Note: the PDK is modified. The flow below ran on ASAP7 with modified .lib files, in which the cells' delays, pin capacitances and power were randomly rescaled. The results are therefore not those of the original ASAP7. The other PDK files (.lef, .gds, wire RC) are unchanged.

$ cat config.mk
export PLATFORM = asap7
export DESIGN_NAME = if_fetch_unit
export DESIGN_NICKNAME = d
export VERILOG_FILES = /design/src/rtl/if_fetch_unit.sv
export SDC_FILE = /design/constraint.sdc
export NUM_CORES = 1
export LEC_CHECK = 0
export BUFFER_PORTS_ARGS = -buffer_cell BUFx4_ASAP7_75t_R
export CAP_MARGIN = 20
export CORE_MARGIN = 2
export CORE_UTILIZATION = 45
export CORNER = TC
export CTS_CLUSTER_SIZE = 25
export DETAILED_ROUTE_END_ITERATION = 6
export PLACE_DENSITY = 0.82
export SYNTH_ARGS = -nofsm -noshare
export SYNTH_HDL_FRONTEND = slang
export SYNTH_SLANG_ARGS = --single-unit
export TC_NLDM_LIB_FILES = /design/modified/asap7sc7p5t_AO_RVT_TT_nldm_211120.lib /design/modified/asap7sc7p5t_INVBUF_RVT_TT_nldm_220122.lib /design/modified/asap7sc7p5t_OA_RVT_TT_nldm_211120.lib /design/modified/asap7sc7p5t_SIMPLE_RVT_TT_nldm_211120.lib /design/modified/asap7sc7p5t_SEQ_RVT_TT_nldm_220123.lib
export TNS_END_PERCENT = 100
$ cat constraint.sdc
# times in ps, capacitances in fF
create_clock -name clk -period 280 [get_ports clk]
set_input_delay 56 -clock clk [delete_from_list [all_inputs] [get_ports clk]]
set_output_delay 56 -clock clk [all_outputs]
set_load 0.5 [all_outputs]
$ cat src/rtl/if_fetch_unit.sv
// -----------------------------------------------------------------------------
// if_fetch_unit
//
// Instruction-fetch stage between the PC register and the ID stage. Issues one
// request at a time to instruction memory, loads the IF/ID pipeline register,
// and tells the PC path to hold (if_stall) whenever no instruction is being
// handed to ID this cycle.
//
// Ports:
//   clk, rst                 clock, synchronous active-high reset
//   cpu_en                   global run enable
//   pc, nextPc               current PC and the value it loads at the coming edge
//   id_shouldStall           ID cannot take a new instruction
//   ex_shouldJumpOrBranch    flush; the PC loads the branch target at this edge
//   imem_req/addr            request to instruction memory (held until ack)
//   imem_ack/rdata           memory response
//   if_stall                 PC must hold this cycle (combinational)
//   id_valid/inst/pc         IF/ID pipeline register
// -----------------------------------------------------------------------------
module if_fetch_unit #(
    parameter logic [31:0] NOP_INST = 32'h00000000
) (
    input  logic        clk,
    input  logic        rst,
    input  logic        cpu_en,
    input  logic [31:0] pc,
    input  logic [31:0] nextPc,
    input  logic        id_shouldStall,
    input  logic        ex_shouldJumpOrBranch,
    output logic        imem_req,
    output logic [31:0] imem_addr,
    input  logic        imem_ack,
    input  logic [31:0] imem_rdata,
    output logic        if_stall,
    output logic        id_valid,
    output logic [31:0] id_inst,
    output logic [31:0] id_pc
);

    localparam logic [1:0] IDLE = 2'd0;
    localparam logic [1:0] REQ  = 2'd1;
    localparam logic [1:0] DROP = 2'd2;  // flushed request still waiting for its ack
    localparam logic [1:0] HOLD = 2'd3;  // word parked in buf_inst while ID is busy

    logic [1:0]  state_reg, state_next;
    logic [31:0] req_addr_reg, req_addr_next;
    logic [31:0] buf_inst_reg, buf_inst_next;
    logic        id_valid_reg;
    logic [31:0] id_inst_reg, id_pc_reg;

    logic        flush;
    logic        accept;
    logic [31:0] fetched_inst;

    assign flush  = cpu_en & ex_shouldJumpOrBranch;
    // An instruction moves into IF/ID only when one is available (fresh ack or
    // parked buffer) and nothing upstream or downstream objects.
    assign accept = cpu_en & ~flush & ~id_shouldStall &
                    (((state_reg == REQ) & imem_ack) | (state_reg == HOLD));

    // Kept independent of imem_rdata so the PC stall path stays short.
    assign if_stall  = ~accept;
    assign imem_req  = (state_reg == REQ) | (state_reg == DROP);
    assign imem_addr = req_addr_reg;

    assign fetched_inst = (state_reg == HOLD) ? buf_inst_reg : imem_rdata;

    always_comb begin
        state_next    = state_reg;
        req_addr_next = req_addr_reg;
        buf_inst_next = buf_inst_reg;
        case (state_reg)
            IDLE: begin
                if (cpu_en) begin
                    req_addr_next = pc;
                    state_next    = REQ;
                end
            end
            REQ: begin
                if (imem_ack) begin
                    if (flush) begin
                        state_next = IDLE;
                    end else if (accept) begin
                        // Back-to-back: the PC advances this edge, so fetch nextPc.
                        req_addr_next = nextPc;
                    end else begin
                        // ID stalled or run disabled: keep the word, finish the bus cycle.
                        buf_inst_next = imem_rdata;
                        state_next    = HOLD;
                    end
                end else if (flush) begin
                    // Address must stay put until the outstanding ack arrives.
                    state_next = DROP;
                end
            end
            DROP: begin
                if (imem_ack) begin
                    state_next = IDLE;
                end
            end
            HOLD: begin
                if (flush) begin
                    state_next = IDLE;
                end else if (accept) begin
                    req_addr_next = nextPc;
                    state_next    = REQ;
                end
            end
            default: state_next = IDLE;
        endcase
    end

    always_ff @(posedge clk) begin
        if (rst) begin
            state_reg    <= IDLE;
            req_addr_reg <= 32'd0;
            buf_inst_reg <= 32'd0;
            id_valid_reg <= 1'b0;
            id_inst_reg  <= 32'd0;
            id_pc_reg    <= 32'd0;
        end else begin
            state_reg    <= state_next;
            req_addr_reg <= req_addr_next;
            buf_inst_reg <= buf_inst_next;

            // IF/ID update: run-disable freezes, flush beats stall.
            if (!cpu_en) begin
                id_valid_reg <= id_valid_reg;
            end else if (flush) begin
                id_valid_reg <= 1'b0;
                id_inst_reg  <= NOP_INST;
                id_pc_reg    <= 32'd0;
            end else if (id_shouldStall) begin
                id_valid_reg <= id_valid_reg;
            end else if (accept) begin
                id_valid_reg <= 1'b1;
                id_inst_reg  <= fetched_inst;
                id_pc_reg    <= req_addr_reg;
            end else begin
                // Bubble: id_pc keeps its last value.
                id_valid_reg <= 1'b0;
                id_inst_reg  <= NOP_INST;
            end
        end
    end

    assign id_valid = id_valid_reg;
    assign id_inst  = id_inst_reg;
    assign id_pc    = id_pc_reg;

endmodule

$ cat asap7_excerpts/config.mk
# Some lines of asap7/config.mk
# The design's config.mk overrides what is set with ?=.
export DONT_USE_CELLS          = *x1p*_ASAP7* *xp*_ASAP7*
export DONT_USE_CELLS          += SDF* ICG*
export PLACE_DENSITY ?= 0.60
export MIN_ROUTING_LAYER       ?= M2
export MIN_CLK_ROUTING_LAYER   ?= M4
export MAX_ROUTING_LAYER       ?= M7
$ cat asap7_excerpts/tech.lef
# Some lines of asap7/lef/asap7_tech_1x_201209.lef
LAYER M2
  TYPE ROUTING ;
  DIRECTION HORIZONTAL ;
  WIDTH 0.018 ;
  PITCH 0.045 0.036 ;
END M2
LAYER M3
  TYPE ROUTING ;
  DIRECTION VERTICAL ;
  PITCH 0.036 ;
  WIDTH 0.018 ;
END M3
LAYER M4
  TYPE ROUTING ;
  DIRECTION HORIZONTAL ;
  PITCH 0.048 ;
  WIDTH 0.024 ;
END M4
LAYER M5
  TYPE ROUTING ;
  DIRECTION VERTICAL ;
  PITCH 0.048 ;
  WIDTH 0.024 ;
END M5
LAYER M6
  TYPE ROUTING ;
  DIRECTION HORIZONTAL ;
  PITCH 0.064 ;
  WIDTH 0.032 ;
END M6
LAYER M7
  TYPE ROUTING ;
  DIRECTION VERTICAL ;
  PITCH 0.064 ;
  WIDTH 0.032 ;
  TYPE ROUTING ;
  DIRECTION VERTICAL ;
END M7
# Some lines of asap7/lef/asap7sc7p5t_28_R_1x_220121a.lef
SITE asap7sc7p5t
  CLASS CORE ;
  SIZE 0.054 BY 0.270 ;
END asap7sc7p5t
$ cat asap7_excerpts/setRC.tcl
# Some lines of asap7/setRC.tcl
# kohm/um and fF/um, for estimates until the routed wires are extracted.
set_layer_rc -layer M2 -resistance 4.62311E-02 -capacitance 1.84542E-01
set_layer_rc -layer M3 -resistance 3.63251E-02 -capacitance 1.53955E-01
set_layer_rc -layer M4 -resistance 2.03083E-02 -capacitance 1.89434E-01
set_layer_rc -layer M5 -resistance 1.93005E-02 -capacitance 1.71593E-01
set_layer_rc -layer M6 -resistance 1.18619E-02 -capacitance 1.76146E-01
set_layer_rc -layer M7 -resistance 1.25311E-02 -capacitance 1.47030E-01
set_wire_rc -signal -resistance 3.23151E-02 -capacitance 1.73323E-01
set_wire_rc -clock -resistance 5.13971E-02 -capacitance 1.44549E-01
$ cat asap7_excerpts/modified/cells.lib
/* Modified .lib (not the original ASAP7 values) */
/* Excerpt of the modified library that the flow read. It holds, for a selection of cell families,
   the type with the most total area after synthesis. It also covers part of the worst setup path
   after layout. Some of that path's arcs have their delay table, with only the index points near
   the path's slews and loads. The other tables are samples, cut to their first index points. Units
   and nominal conditions, the same in each file, are given once. Everything else is left out. */
/* /design/modified/asap7sc7p5t_AO_RVT_TT_nldm_211120.lib (modified) */
library (asap7sc7p5t_AO_RVT_TT_nldm_211120) {
  delay_model : table_lookup;
  capacitive_load_unit (1,ff);
  leakage_power_unit : "1pW";
  time_unit : "1ps";
  voltage_unit : "1V";
  input_threshold_pct_fall : 50;
  input_threshold_pct_rise : 50;
  nom_voltage : 0.7;
  output_threshold_pct_fall : 50;
  output_threshold_pct_rise : 50;
  slew_lower_threshold_pct_fall : 10;
  slew_lower_threshold_pct_rise : 10;
  slew_upper_threshold_pct_fall : 90;
  slew_upper_threshold_pct_rise : 90;
  lu_table_template (delay_template_7x7_x1) {
    variable_1 : input_net_transition;
    variable_2 : total_output_net_capacitance;
  }
  power_lut_template (power_template_7x7_x1) {
    variable_1 : input_transition_time;
    variable_2 : total_output_net_capacitance;
  }
  cell (AOI21x1_ASAP7_75t_R) {
    area : 0.11664;
    leakage_power () {
      value : 149.812;
    }
    pin (Y) {
      direction : output;
      function : "(!A1 * !B) + (!A2 * !B)";
      max_capacitance : 23.04;
      timing () {
        related_pin : "A1";
        timing_sense : negative_unate;
        timing_type : combinational;
        cell_rise (delay_template_7x7_x1) {
          index_1 ("5, 10");
          index_2 ("0.36, 0.72, 1.44");
          values ( \
            "8.71743, 10.3477, 13.4802", \
            "10.0481, 11.6629, 14.8141" \
          );
        }
      }
      internal_power () {
        related_pin : "B";
        when : "(!A1 * !A2)";
        rise_power (power_template_7x7_x1) {
          index_1 ("5, 10");
          index_2 ("0.36, 0.72, 1.44");
          values ( \
            "0.357656, 0.363222, 0.370012", \
            "0.349556, 0.356478, 0.362739" \
          );
        }
      }
    }
    pin (A1) {
      direction : input;
      capacitance : 0.990143;
    }
    pin (A2) {
      direction : input;
      capacitance : 0.857327;
    }
    pin (B) {
      direction : input;
      capacitance : 1.00959;
    }
  }
}
/* /design/modified/asap7sc7p5t_INVBUF_RVT_TT_nldm_220122.lib (modified) */
library (asap7sc7p5t_INVBUF_RVT_TT_nldm_211120) {
  lu_table_template (delay_template_7x7_x1) {
    variable_1 : input_net_transition;
    variable_2 : total_output_net_capacitance;
  }
  power_lut_template (power_template_7x7_x1) {
    variable_1 : input_transition_time;
    variable_2 : total_output_net_capacitance;
  }
  cell (BUFx2_ASAP7_75t_R) {
    area : 0.0729;
    leakage_power () {
      value : 76.3986;
    }
    pin (Y) {
      direction : output;
      function : "A";
      max_capacitance : 92.16;
    }
    pin (A) {
      direction : input;
      capacitance : 0.534279;
    }
  }
  cell (BUFx4_ASAP7_75t_R) {
    area : 0.10206;
    pin (Y) {
      direction : output;
      function : "A";
      max_capacitance : 184.32;
      timing () {
        related_pin : "A";
        timing_sense : positive_unate;
        timing_type : combinational;
        cell_rise (delay_template_7x7_x1) {
          index_1 ("5, 10, 20");
          index_2 ("2.88, 5.76");
          values ( \
            "16.1559, 18.7568", \
            "17.278, 19.9931", \
            "19.7044, 22.2941" \
          );
        }
      }
    }
    pin (A) {
      direction : input;
      capacitance : 0.538751;
    }
  }
  cell (INVx1_ASAP7_75t_R) {
    area : 0.04374;
    leakage_power () {
      value : 34.788;
    }
    pin (Y) {
      direction : output;
      function : "!A";
      max_capacitance : 46.08;
      internal_power () {
        related_pin : "A";
        rise_power (power_template_7x7_x1) {
          index_1 ("5, 10");
          index_2 ("0.72, 1.44, 2.88");
          values ( \
            "0.134949, 0.13848, 0.140866", \
            "0.129023, 0.132354, 0.133374" \
          );
        }
      }
    }
    pin (A) {
      direction : input;
      capacitance : 0.737714;
    }
  }
  cell (INVx2_ASAP7_75t_R) {
    area : 0.05832;
    pin (Y) {
      direction : output;
      function : "!A";
      max_capacitance : 92.16;
      timing () {
        related_pin : "A";
        timing_sense : negative_unate;
        timing_type : combinational;
        cell_fall (delay_template_7x7_x1) {
          index_1 ("40, 80");
          index_2 ("1.44, 2.88");
          values ( \
            "11.4658, 15.72", \
            "14.9599, 20.8446" \
          );
        }
      }
    }
    pin (A) {
      direction : input;
      capacitance : 1.41944;
    }
  }
}
/* /design/modified/asap7sc7p5t_OA_RVT_TT_nldm_211120.lib (modified) */
library (asap7sc7p5t_OA_RVT_TT_nldm_211120) {
  lu_table_template (delay_template_7x7_x1) {
    variable_1 : input_net_transition;
    variable_2 : total_output_net_capacitance;
  }
  cell (OA211x2_ASAP7_75t_R) {
    area : 0.11664;
    leakage_power () {
      value : 134.679;
    }
    pin (Y) {
      direction : output;
      function : "(A1 * B * C) + (A2 * B * C)";
      max_capacitance : 92.16;
    }
    pin (A1) {
      direction : input;
      capacitance : 0.629639;
    }
    pin (A2) {
      direction : input;
      capacitance : 0.666811;
    }
    pin (B) {
      direction : input;
      capacitance : 0.508017;
    }
    pin (C) {
      direction : input;
      capacitance : 0.521746;
    }
  }
  cell (OA21x2_ASAP7_75t_R) {
    area : 0.10206;
    pin (Y) {
      direction : output;
      function : "(A1 * B) + (A2 * B)";
      max_capacitance : 92.16;
      timing () {
        related_pin : "A1";
        timing_sense : positive_unate;
        timing_type : combinational;
        cell_fall (delay_template_7x7_x1) {
          index_1 ("20, 40, 80");
          index_2 ("5.76, 11.52, 23.04");
          values ( \
            "28.0144, 35.6726, 50.1613", \
            "31.5587, 39.2072, 53.5453", \
            "37.091, 44.8827, 59.2929" \
          );
        }
      }
    }
    pin (A1) {
      direction : input;
      capacitance : 0.715542;
    }
    pin (A2) {
      direction : input;
      capacitance : 0.754509;
    }
    pin (B) {
      direction : input;
      capacitance : 0.738724;
    }
  }
}
/* /design/modified/asap7sc7p5t_SIMPLE_RVT_TT_nldm_211120.lib (modified) */
library (asap7sc7p5t_SIMPLE_RVT_TT_nldm_211120) {
  lu_table_template (delay_template_7x7_x1) {
    variable_1 : input_net_transition;
    variable_2 : total_output_net_capacitance;
  }
  cell (AND2x2_ASAP7_75t_R) {
    area : 0.08748;
    leakage_power () {
      value : 112.34;
    }
    pin (Y) {
      direction : output;
      function : "(A * B)";
      max_capacitance : 92.16;
      timing () {
        related_pin : "A";
        timing_sense : positive_unate;
        timing_type : combinational;
        cell_rise (delay_template_7x7_x1) {
          index_1 ("5, 10, 20");
          index_2 ("1.44, 2.88, 5.76");
          values ( \
            "20.014, 23.7046, 30.1166", \
            "21.2616, 24.941, 31.3777", \
            "23.6393, 27.3124, 33.7327" \
          );
        }
      }
    }
    pin (A) {
      direction : input;
      capacitance : 0.449493;
    }
    pin (B) {
      direction : input;
      capacitance : 0.489479;
    }
  }
  cell (NAND2x1_ASAP7_75t_R) {
    area : 0.08748;
    leakage_power () {
      value : 77.5502;
    }
    pin (Y) {
      direction : output;
      function : "(!A) + (!B)";
      max_capacitance : 46.08;
    }
    pin (A) {
      direction : input;
      capacitance : 1.18822;
    }
    pin (B) {
      direction : input;
      capacitance : 1.1884;
    }
  }
  cell (NAND2x2_ASAP7_75t_R) {
    area : 0.1458;
    pin (Y) {
      direction : output;
      function : "(!A) + (!B)";
      max_capacitance : 92.16;
      timing () {
        related_pin : "A";
        timing_sense : negative_unate;
        timing_type : combinational;
        cell_rise (delay_template_7x7_x1) {
          index_1 ("20, 40, 80");
          index_2 ("1.44, 2.88");
          values ( \
            "9.70058, 11.5878", \
            "13.138, 15.6757", \
            "17.9199, 21.5024" \
          );
        }
      }
    }
    pin (A) {
      direction : input;
      capacitance : 2.30646;
    }
    pin (B) {
      direction : input;
      capacitance : 2.44742;
    }
  }
  cell (NOR2x1_ASAP7_75t_R) {
    area : 0.08748;
    leakage_power () {
      value : 97.6547;
    }
    pin (Y) {
      direction : output;
      function : "(!A * !B)";
      max_capacitance : 46.08;
      timing () {
        related_pin : "A";
        timing_sense : negative_unate;
        timing_type : combinational;
        cell_rise (delay_template_7x7_x1) {
          index_1 ("5, 10");
          index_2 ("0.72, 1.44, 2.88");
          values ( \
            "9.30614, 12.1194, 17.6615", \
            "10.8138, 13.6492, 19.2202" \
          );
        }
      }
    }
    pin (A) {
      direction : input;
      capacitance : 0.901224;
    }
    pin (B) {
      direction : input;
      capacitance : 0.915462;
    }
  }
  cell (OR3x1_ASAP7_75t_R) {
    area : 0.08748;
    leakage_power () {
      value : 61.2476;
    }
    pin (Y) {
      direction : output;
      function : "(A) + (B) + (C)";
      max_capacitance : 46.08;
      timing () {
        related_pin : "A";
        timing_sense : positive_unate;
        timing_type : combinational;
        cell_rise (delay_template_7x7_x1) {
          index_1 ("5, 10, 20");
          index_2 ("0.72, 1.44, 2.88");
          values ( \
            "8.91415, 10.9645, 14.8611", \
            "10.0369, 12.0834, 15.9861", \
            "11.9631, 14.0146, 17.9216" \
          );
        }
      }
    }
    pin (A) {
      direction : input;
      capacitance : 0.573764;
    }
    pin (B) {
      direction : input;
      capacitance : 0.53647;
    }
    pin (C) {
      direction : input;
      capacitance : 0.536748;
    }
  }
  cell (XOR2x2_ASAP7_75t_R) {
    area : 0.16038;
    leakage_power () {
      value : 248.867;
    }
    pin (Y) {
      direction : output;
      function : "(A * !B) + (!A * B)";
      max_capacitance : 92.16;
      timing () {
        related_pin : "A";
        timing_sense : positive_unate;
        timing_type : combinational;
        when : "!B";
        cell_rise (delay_template_7x7_x1) {
          index_1 ("5, 10");
          index_2 ("1.44, 2.88, 5.76");
          values ( \
            "16.798, 19.6469, 24.5294", \
            "17.6777, 20.5247, 25.4071" \
          );
        }
      }
    }
    pin (A) {
      direction : input;
      capacitance : 0.90242;
    }
    pin (B) {
      direction : input;
      capacitance : 0.95259;
    }
  }
}
/* /design/modified/asap7sc7p5t_SEQ_RVT_TT_nldm_220123.lib (modified) */
library (asap7sc7p5t_SEQ_RVT_TT_nldm_220123) {
  lu_table_template (delay_template_7x7) {
    variable_1 : input_net_transition;
    variable_2 : total_output_net_capacitance;
  }
  power_lut_template (passive_power_template_7x1) {
    variable_1 : input_transition_time;
  }
  cell (DFFHQNx1_ASAP7_75t_R) {
    area : 0.2916;
    leakage_power () {
      value : 225.142;
    }
    pin (QN) {
      direction : output;
      function : "IQN";
      max_capacitance : 46.08;
      timing () {
        related_pin : "CLK";
        timing_sense : non_unate;
        timing_type : rising_edge;
        cell_rise (delay_template_7x7) {
          index_1 ("5, 10, 20");
          index_2 ("5.76, 11.52");
          values ( \
            "71.5425, 94.7045", \
            "73.2389, 96.401", \
            "76.4336, 99.5954" \
          );
        }
      }
    }
    pin (CLK) {
      direction : input;
      capacitance : 0.408273;
      internal_power () {
        when : "(!D * !QN)";
        fall_power (passive_power_template_7x1) {
          index_1 ("5, 10");
          values ( \
            "1.06734, 1.06095" \
          );
        }
      }
    }
    pin (D) {
      direction : input;
      capacitance : 0.480587;
    }
    ff (IQN,IQNN) {
      clocked_on : "CLK";
      next_state : "!D";
    }
  }
}
(results with the modified .lib)
=== Yosys cells after proc, flatten, opt, wreduce, memory -nomap -nowiden ===
Cells that the tools add are included.
Widths: inputs -> output; s select.

* Flip-flop bits (word level): 131
* Input port bits: 102
* Output and inout bits: 99
* Logic and storage cells: 58

* Eq/ne operators: 10
* Multiplexer cells: 24
* Bitwise gates (word level): 10
* Reduce and logical (&&, ||, !) cells: 8

{| class="wikitable"
|+ Operators with widths
! operator !! count
|-
| $mux 32 || 11
|-
| $pmux 32 s3 || 1
|-
| $mux 2 || 8
|-
| $ne 3x3->1 const B || 3
|-
| $pmux 2 s4 || 1
|-
| $ne 2x2->1 const B || 3
|-
| $reduce_and 3->1 || 2
|-
| $and 1x1->1 || 5
|-
| $reduce_and 5->1 || 1
|-
| $eq 2x2->1 const B || 2
|-
| $reduce_and 4->1 || 1
|-
| $mux 1 || 3
|-
| $not 1->1 || 3
|-
| $reduce_bool 3->1 || 1
|-
| $eq 2x1->1 const B || 1
|-
| $logic_not 2->1 || 1
|-
| $ne 2x1->1 const B || 1
|-
| $or 1x1->1 || 2
|-
| $reduce_and 2->1 || 1
|-
| $reduce_bool 2->1 || 1
|}

=== Longest topological paths before layout ===
* Depth after elaboration: 9
* Gate-level depth with buffers: 8
* Gate-level depth less buffers: 4

=== Worst setup path before layout ===
Ideal clock, no wire load.

* Path type: register to output
* Start point: reg state_reg[0]
* End point: out if_stall
* Arrival: 163.0 ps
* Required time: 224.0 ps
* Setup slack: 61.0 ps
* Cell stages (with the launch flop): 5
* Cells stage by stage: DFFHQNx1 -> NOR2x1 -> AND2x4 -> NAND2x2 -> BUFx3

* Word-level cells in the longest chain between the ends: 5
* Elaborated cells between the ends (all ways): 6

{| class="wikitable"
|+ Ends and longest elaborated chain
! element !! line !! text
|-
| start: declaration || 45 || <nowiki>logic [1:0] state_reg, state_next;</nowiki>
|-
| start signal: assignment || 122 || <nowiki>state_reg <= state_next;</nowiki>
|-
| $eq 2x1->1 || 59 || <nowiki>(((state_reg == REQ) & imem_ack) | (state_reg == HOLD));</nowiki>
|-
| $and 1x1->1 || 59 ||
|-
| $or 1x1->1 * || 59 ||
|-
| $and 1x1->1 * || 58 || <nowiki>assign accept = cpu_en & ~flush & ~id_shouldStall &</nowiki>
|-
| $not 1->1 (no source line) * || n/a ||
|-
| end: declaration || 34 || <nowiki>output logic if_stall,</nowiki>
|}

Every way passes the cells marked *; elsewhere a longest branch is shown, timed or not.

=== Worst setup path in the final report ===
* Start point: reg state_reg[1]
* End point: out if_stall

The elaborated chain is that of the path after synthesis.

=== The excerpt's cells in the synthesized netlist ===
{| class="wikitable"
|+ Cells by type
! cell !! count !! area of all instances (µm²)
|-
| DFFHQNx1 || 131 || 38.200
|-
| AOI21x1 || 74 || 8.631
|-
| INVx1 || 134 || 5.861
|-
| BUFx2 || 58 || 4.228
|-
| OA211x2 || 34 || 3.966
|-
| OR3x1 || 42 || 3.674
|-
| NAND2x1 || 35 || 3.062
|-
| AND2x2 || 33 || 2.887
|-
| NOR2x1 || 32 || 2.799
|-
| OA21x2 || 5 || 0.510
|-
| XOR2x2 || 1 || 0.160
|-
| NAND2x2 || 1 || 0.146
|-
| INVx2 || 2 || 0.117
|-
| other types (17) || 211 || 25.865
|-
| all cells || 793 || 100.106
|}

=== Slew, load and delay along the final worst setup path ===
Extracted parasitics: loads include the wires, and delays are computed at the effective capacitance, not at the whole load.

* Path type: register to output
* Launch clock arrival: 53.3 ps

{| class="wikitable"
|+ Arc by arc
! cell !! timing arc !! edges !! wire delay to the input (ps) !! input transition (ps) !! fanout !! load capacitance (fF) !! cell delay (ps)
|-
| DFFHQNx1 || CLK -> QN || rise -> rise || 0.0 || 9.3 || 7 || 7.64 || 80.3
|-
| INVx2 || A -> Y || rise -> fall || 0.8 || 77.6 || 3 || 2.38 || 18.4
|-
| OA21x2 || A1 -> Y || fall -> fall || 0.2 || 22.1 || 10 || 9.85 || 32.4
|-
| NAND2x2 || A -> Y || fall -> rise || 3.2 || 34.0 || 2 || 1.33 || 11.9
|-
| BUFx4 || A -> Y || rise -> rise || 0.1 || 11.6 || 1 || 0.76 || 15.7
|}

* Arrival: 216.3 ps
* Required time: 224.0 ps
* Setup slack: 7.7 ps

(results with the modified .lib)
==> results.py <==
metrics = {
    "floorplanning": {
        "initial_utilization": 0.4624,
        "die_w_um": 18.92,
        "pin_count": 201,
        "fp.dieH_um": 18.92,
        "core_area_um2": 216.5,
        "num_rows": 54,
        "die-area_um2": 357.8,
    },
    "power": {
        "clock_power_share": 0.300,
        "p_seq_frac": 0.495,
        "power.density_mw_per_mm2": 19630,
        "switching_share": 0.1866,
        "power.internal_w": 0.002012,
        "vdd_drop_max_uv": 6069,
        "combPwrFrac": 0.205,
        "power_leakage_nw": 97.43,
        "p_total_w": 0.002474,
        "switchingPower_w": 0.0004615,
    },
    "critical_path": {
        "cpMaxStageDelayCell": "DFFHQNx1",
        "critPathTopFamily": "flip-flops",
        "r2r_slack_ps": 38,
        "cp_num_buf_inv": 2,
        "critical_path.cell_chain": "INVx2, OA21x2, NAND2x2, BUFx4",
        "cp-end-kind": "output port",
        "worst_setup_path_start_kind": "flop",
        "cp.arrival_ps": 216,
        "worst-setup-path-type": "flop to output port",
        "r2r-start": "state_reg[0]",
        "crit_required_ps": 224,
        "rr_worst_depth": 7,
        "endpoint": "if_stall",
        "critical_path_depth": 4,
        "crit_start": "state_reg[1]",
        "r2r-end": "id_inst[9]",
        "cp_slowest_stage_delay_ps": 80,
        "cp_max_fo": 10,
    },
    "logic_synthesis": {
        "ys_warn_count": 1,
        "syn-cell-area_um2": 100.1,
        "synth_fp_nets": 895,
        "synth_area_leader_cell": "DFFHQNx1",
        "ys_seq_area_frac": 0.3816,
        "synth-seq-cells": 131,
        "syn_inst": 793,
        "ys_types": 30,
        "syn_area_per_cell_um2": 0.1262,
        "yosysTopAreaCellShare": 0.3816,
        "synthTopCellsByArea": "DFFHQNx1 38%, AOI21x1 8.6%, AOI221x1 6.7%",
    },
    "clock_network": {
        "hold_buffers": 0,
        "path_clk_slew_ps": 10,
        "clk_latency_ps": 55,
        "cts_root_buffer": "BUFx4",
        "htreeDepth": 4,
        "cts_tree": "done",
        "numCtsBuffers": 17,
        "cts_sinks": 131,
        "clockBufferDepth": 2,
    },
    "timing": {
        "fin_worst_skew_ps": 3.608,
        "setup_ws_ps": 7.667,
        "fin_crit_sh": 0.9726,
        "final_hold_viol_count": 0,
        "setup_viol": 0,
        "totalNegativeSetupSlack_ps": 0,
        "relSlewSlack": 0.6206,
        "worst_pin_slew_ps": 121.4,
        "rsz0062_at_grt": "no",
        "fmax_ghz": 3.672,
        "period_needed_ps": 272.3,
        "slew_viol_final": 0,
    },
    "cells_and_area": {
        "finalNetCount": 1067,
        "areaGrowthSynthToFinish_pct": 25.90,
        "antenna_cells": 0,
        "final_area_um2": 126.0,
        "drive_above_1_share": 0.3783,
        "nFillCells": 1111,
    },
    "drt": {
        "drt-wirelength-per-cell_um": 2.297,
        "firstDrtPassIters": 5,
        "totalWireLength_um": 2495,
        "drc": 0,
        "drtIter0Drc": 212,
        "via_count": 7684,
        "final_antenna_net_count": 0,
        "vias_per_cell": 7.076,
    },
    "hold_path": {
        "holdPathStages": 2,
        "hold_path.class": "input port to flop",
        "min_from": "imem_rdata[3]",
    },
    "place": {
        "placed_cell_area_um2": 120.3,
        "gp_congestion": 0.5542,
        "portBuffers": 200,
        "dpl_worst_slack_ps": 41.16,
        "hpwl_um": 1817,
    },
    "run_status": {
        "status": "finished clean",
    },
    "global_routing": {
        "grt_pass1_wl_um": 3877,
        "grt_max_degree": 59,
        "grt_overflow_total": 0,
        "grt_pass1_vias": 7276,
        "track_usage": 0.08362,
    },
    "job": {
        "cap_violations": 0,
    },
}
-- per-layer routing --
metal | global-route usage | wire length [um]
M5 | 0.03407 | 142
M6 | 0 | 0
M4 | 0.06136 | 387
M3 | 0.1495 | 1092
M7 | 0 | 0
M2 | 0.1698 | 872
-- cell families (layout without fill, tap and decap cells) --
kind of cell	after synthesis	after routing	share of synthesized area
compound gates	221	221	0.2906
xor+xnor	1	1	0.001602
buf+inv	207	392	0.1162
flops	131	131	0.3816
simple gates	233	233	0.2100
-- cells in the mapped netlist --
cell type  count
INVx1        134
DFFHQNx1     131
AOI21x1       74
BUFx2         58
OR3x1         42
AO21x1        38
NAND2x1       35
OA211x2       34
OR2x2         34
AND2x2        33
AOI221x1      33
NOR2x1        32
OR4x1         31
AND3x1        22
AOI211x1      22
AO221x1       10
BUFx3          9
OA21x2         5
AO32x1         2
BUFx6f         2
INVx2          2
OAI21x1        2
AND2x4         1
AND3x2         1
BUFx12f        1
INVx4          1
NAND2x2        1
NOR2x2         1
OAI22x1        1
XOR2x2         1
-- what timing repair did --
item / in CTS / in global routing
gates resized for setup: 0 / 1
setup buffers: 0 / 1
endpoints found under the setup margin: 0 / 1
-- power by group through the flow --
| stage | sequential (W) | combinational (W) | clock [W] |
|---|---|---|---|
| after global placement | 0.00125 | 0.000502 | 0 |
| after CTS | 0.00123 | 0.000506 | 0.000746 |
| after global routing | 0.00123 | 0.000530 | 0.000764 |
| final | 0.00122 | 0.000507 | 0.000742 |
| after floorplan | 0.00124 | 0.000366 | 0 |
| after detailed placement | 0.00125 | 0.000505 | 0 |
-- per-stage QoR --
stage                     hold WS (ps)    util  std cells
after floorplan                  55.92       -        793
after global placement           57.77  0.5555       1053
after detailed placement         57.68  0.5555       1053
after CTS                        26.58  0.5815       1085
after global routing             23.80  0.5821       1086
final                            28.55  0.5821       1086
-- layout make-up --
type / instances / area [um2] / area share
multi-input combinational: 455 / 50.32 / 0.3992
sequential: 131 / 38.20 / 0.3031
timing repair buffer: 223 / 22.66 / 0.1798
inverter: 137 / 6.065 / 0.04813
clock buffer: 24 / 5.103 / 0.04049
tap: 108 / 3.149 / 0.02499
clock inverter: 8 / 0.5395 / 0.004280
-- cell usage in the layout (no fill, tap or decap), types with 2 or more instances in the layout --
master and instances:
BUFx4 201, INVx1 134, DFFHQNx1 131, AOI21x1 74
OR3x1 42, AO21x1 37, NAND2x1 35, OA211x2 34
OR2x2 34, AND2x2 33, AOI221x1 33, NOR2x1 32
OR4x1 31, AND3x1 22, AOI211x1 22, BUFx10 19
BUFx3 19, AO221x1 10, INVx2 5, OA21x2 5
INVx3 5, BUFx6f 4, AO32x1 2, OAI21x1 2
BUFx24 2
-- how the worst min path moves through the flow --
stage                     slack, ps              end
after detailed placement         58         id_pc[0]
after global placement           58        id_pc[31]
after CTS                        27  buf_inst_reg[7]
after floorplan                  56         id_pc[0]
after global routing             24  buf_inst_reg[8]
final                            29  buf_inst_reg[3]
Note: power is estimated with default switching activity, not from simulation.
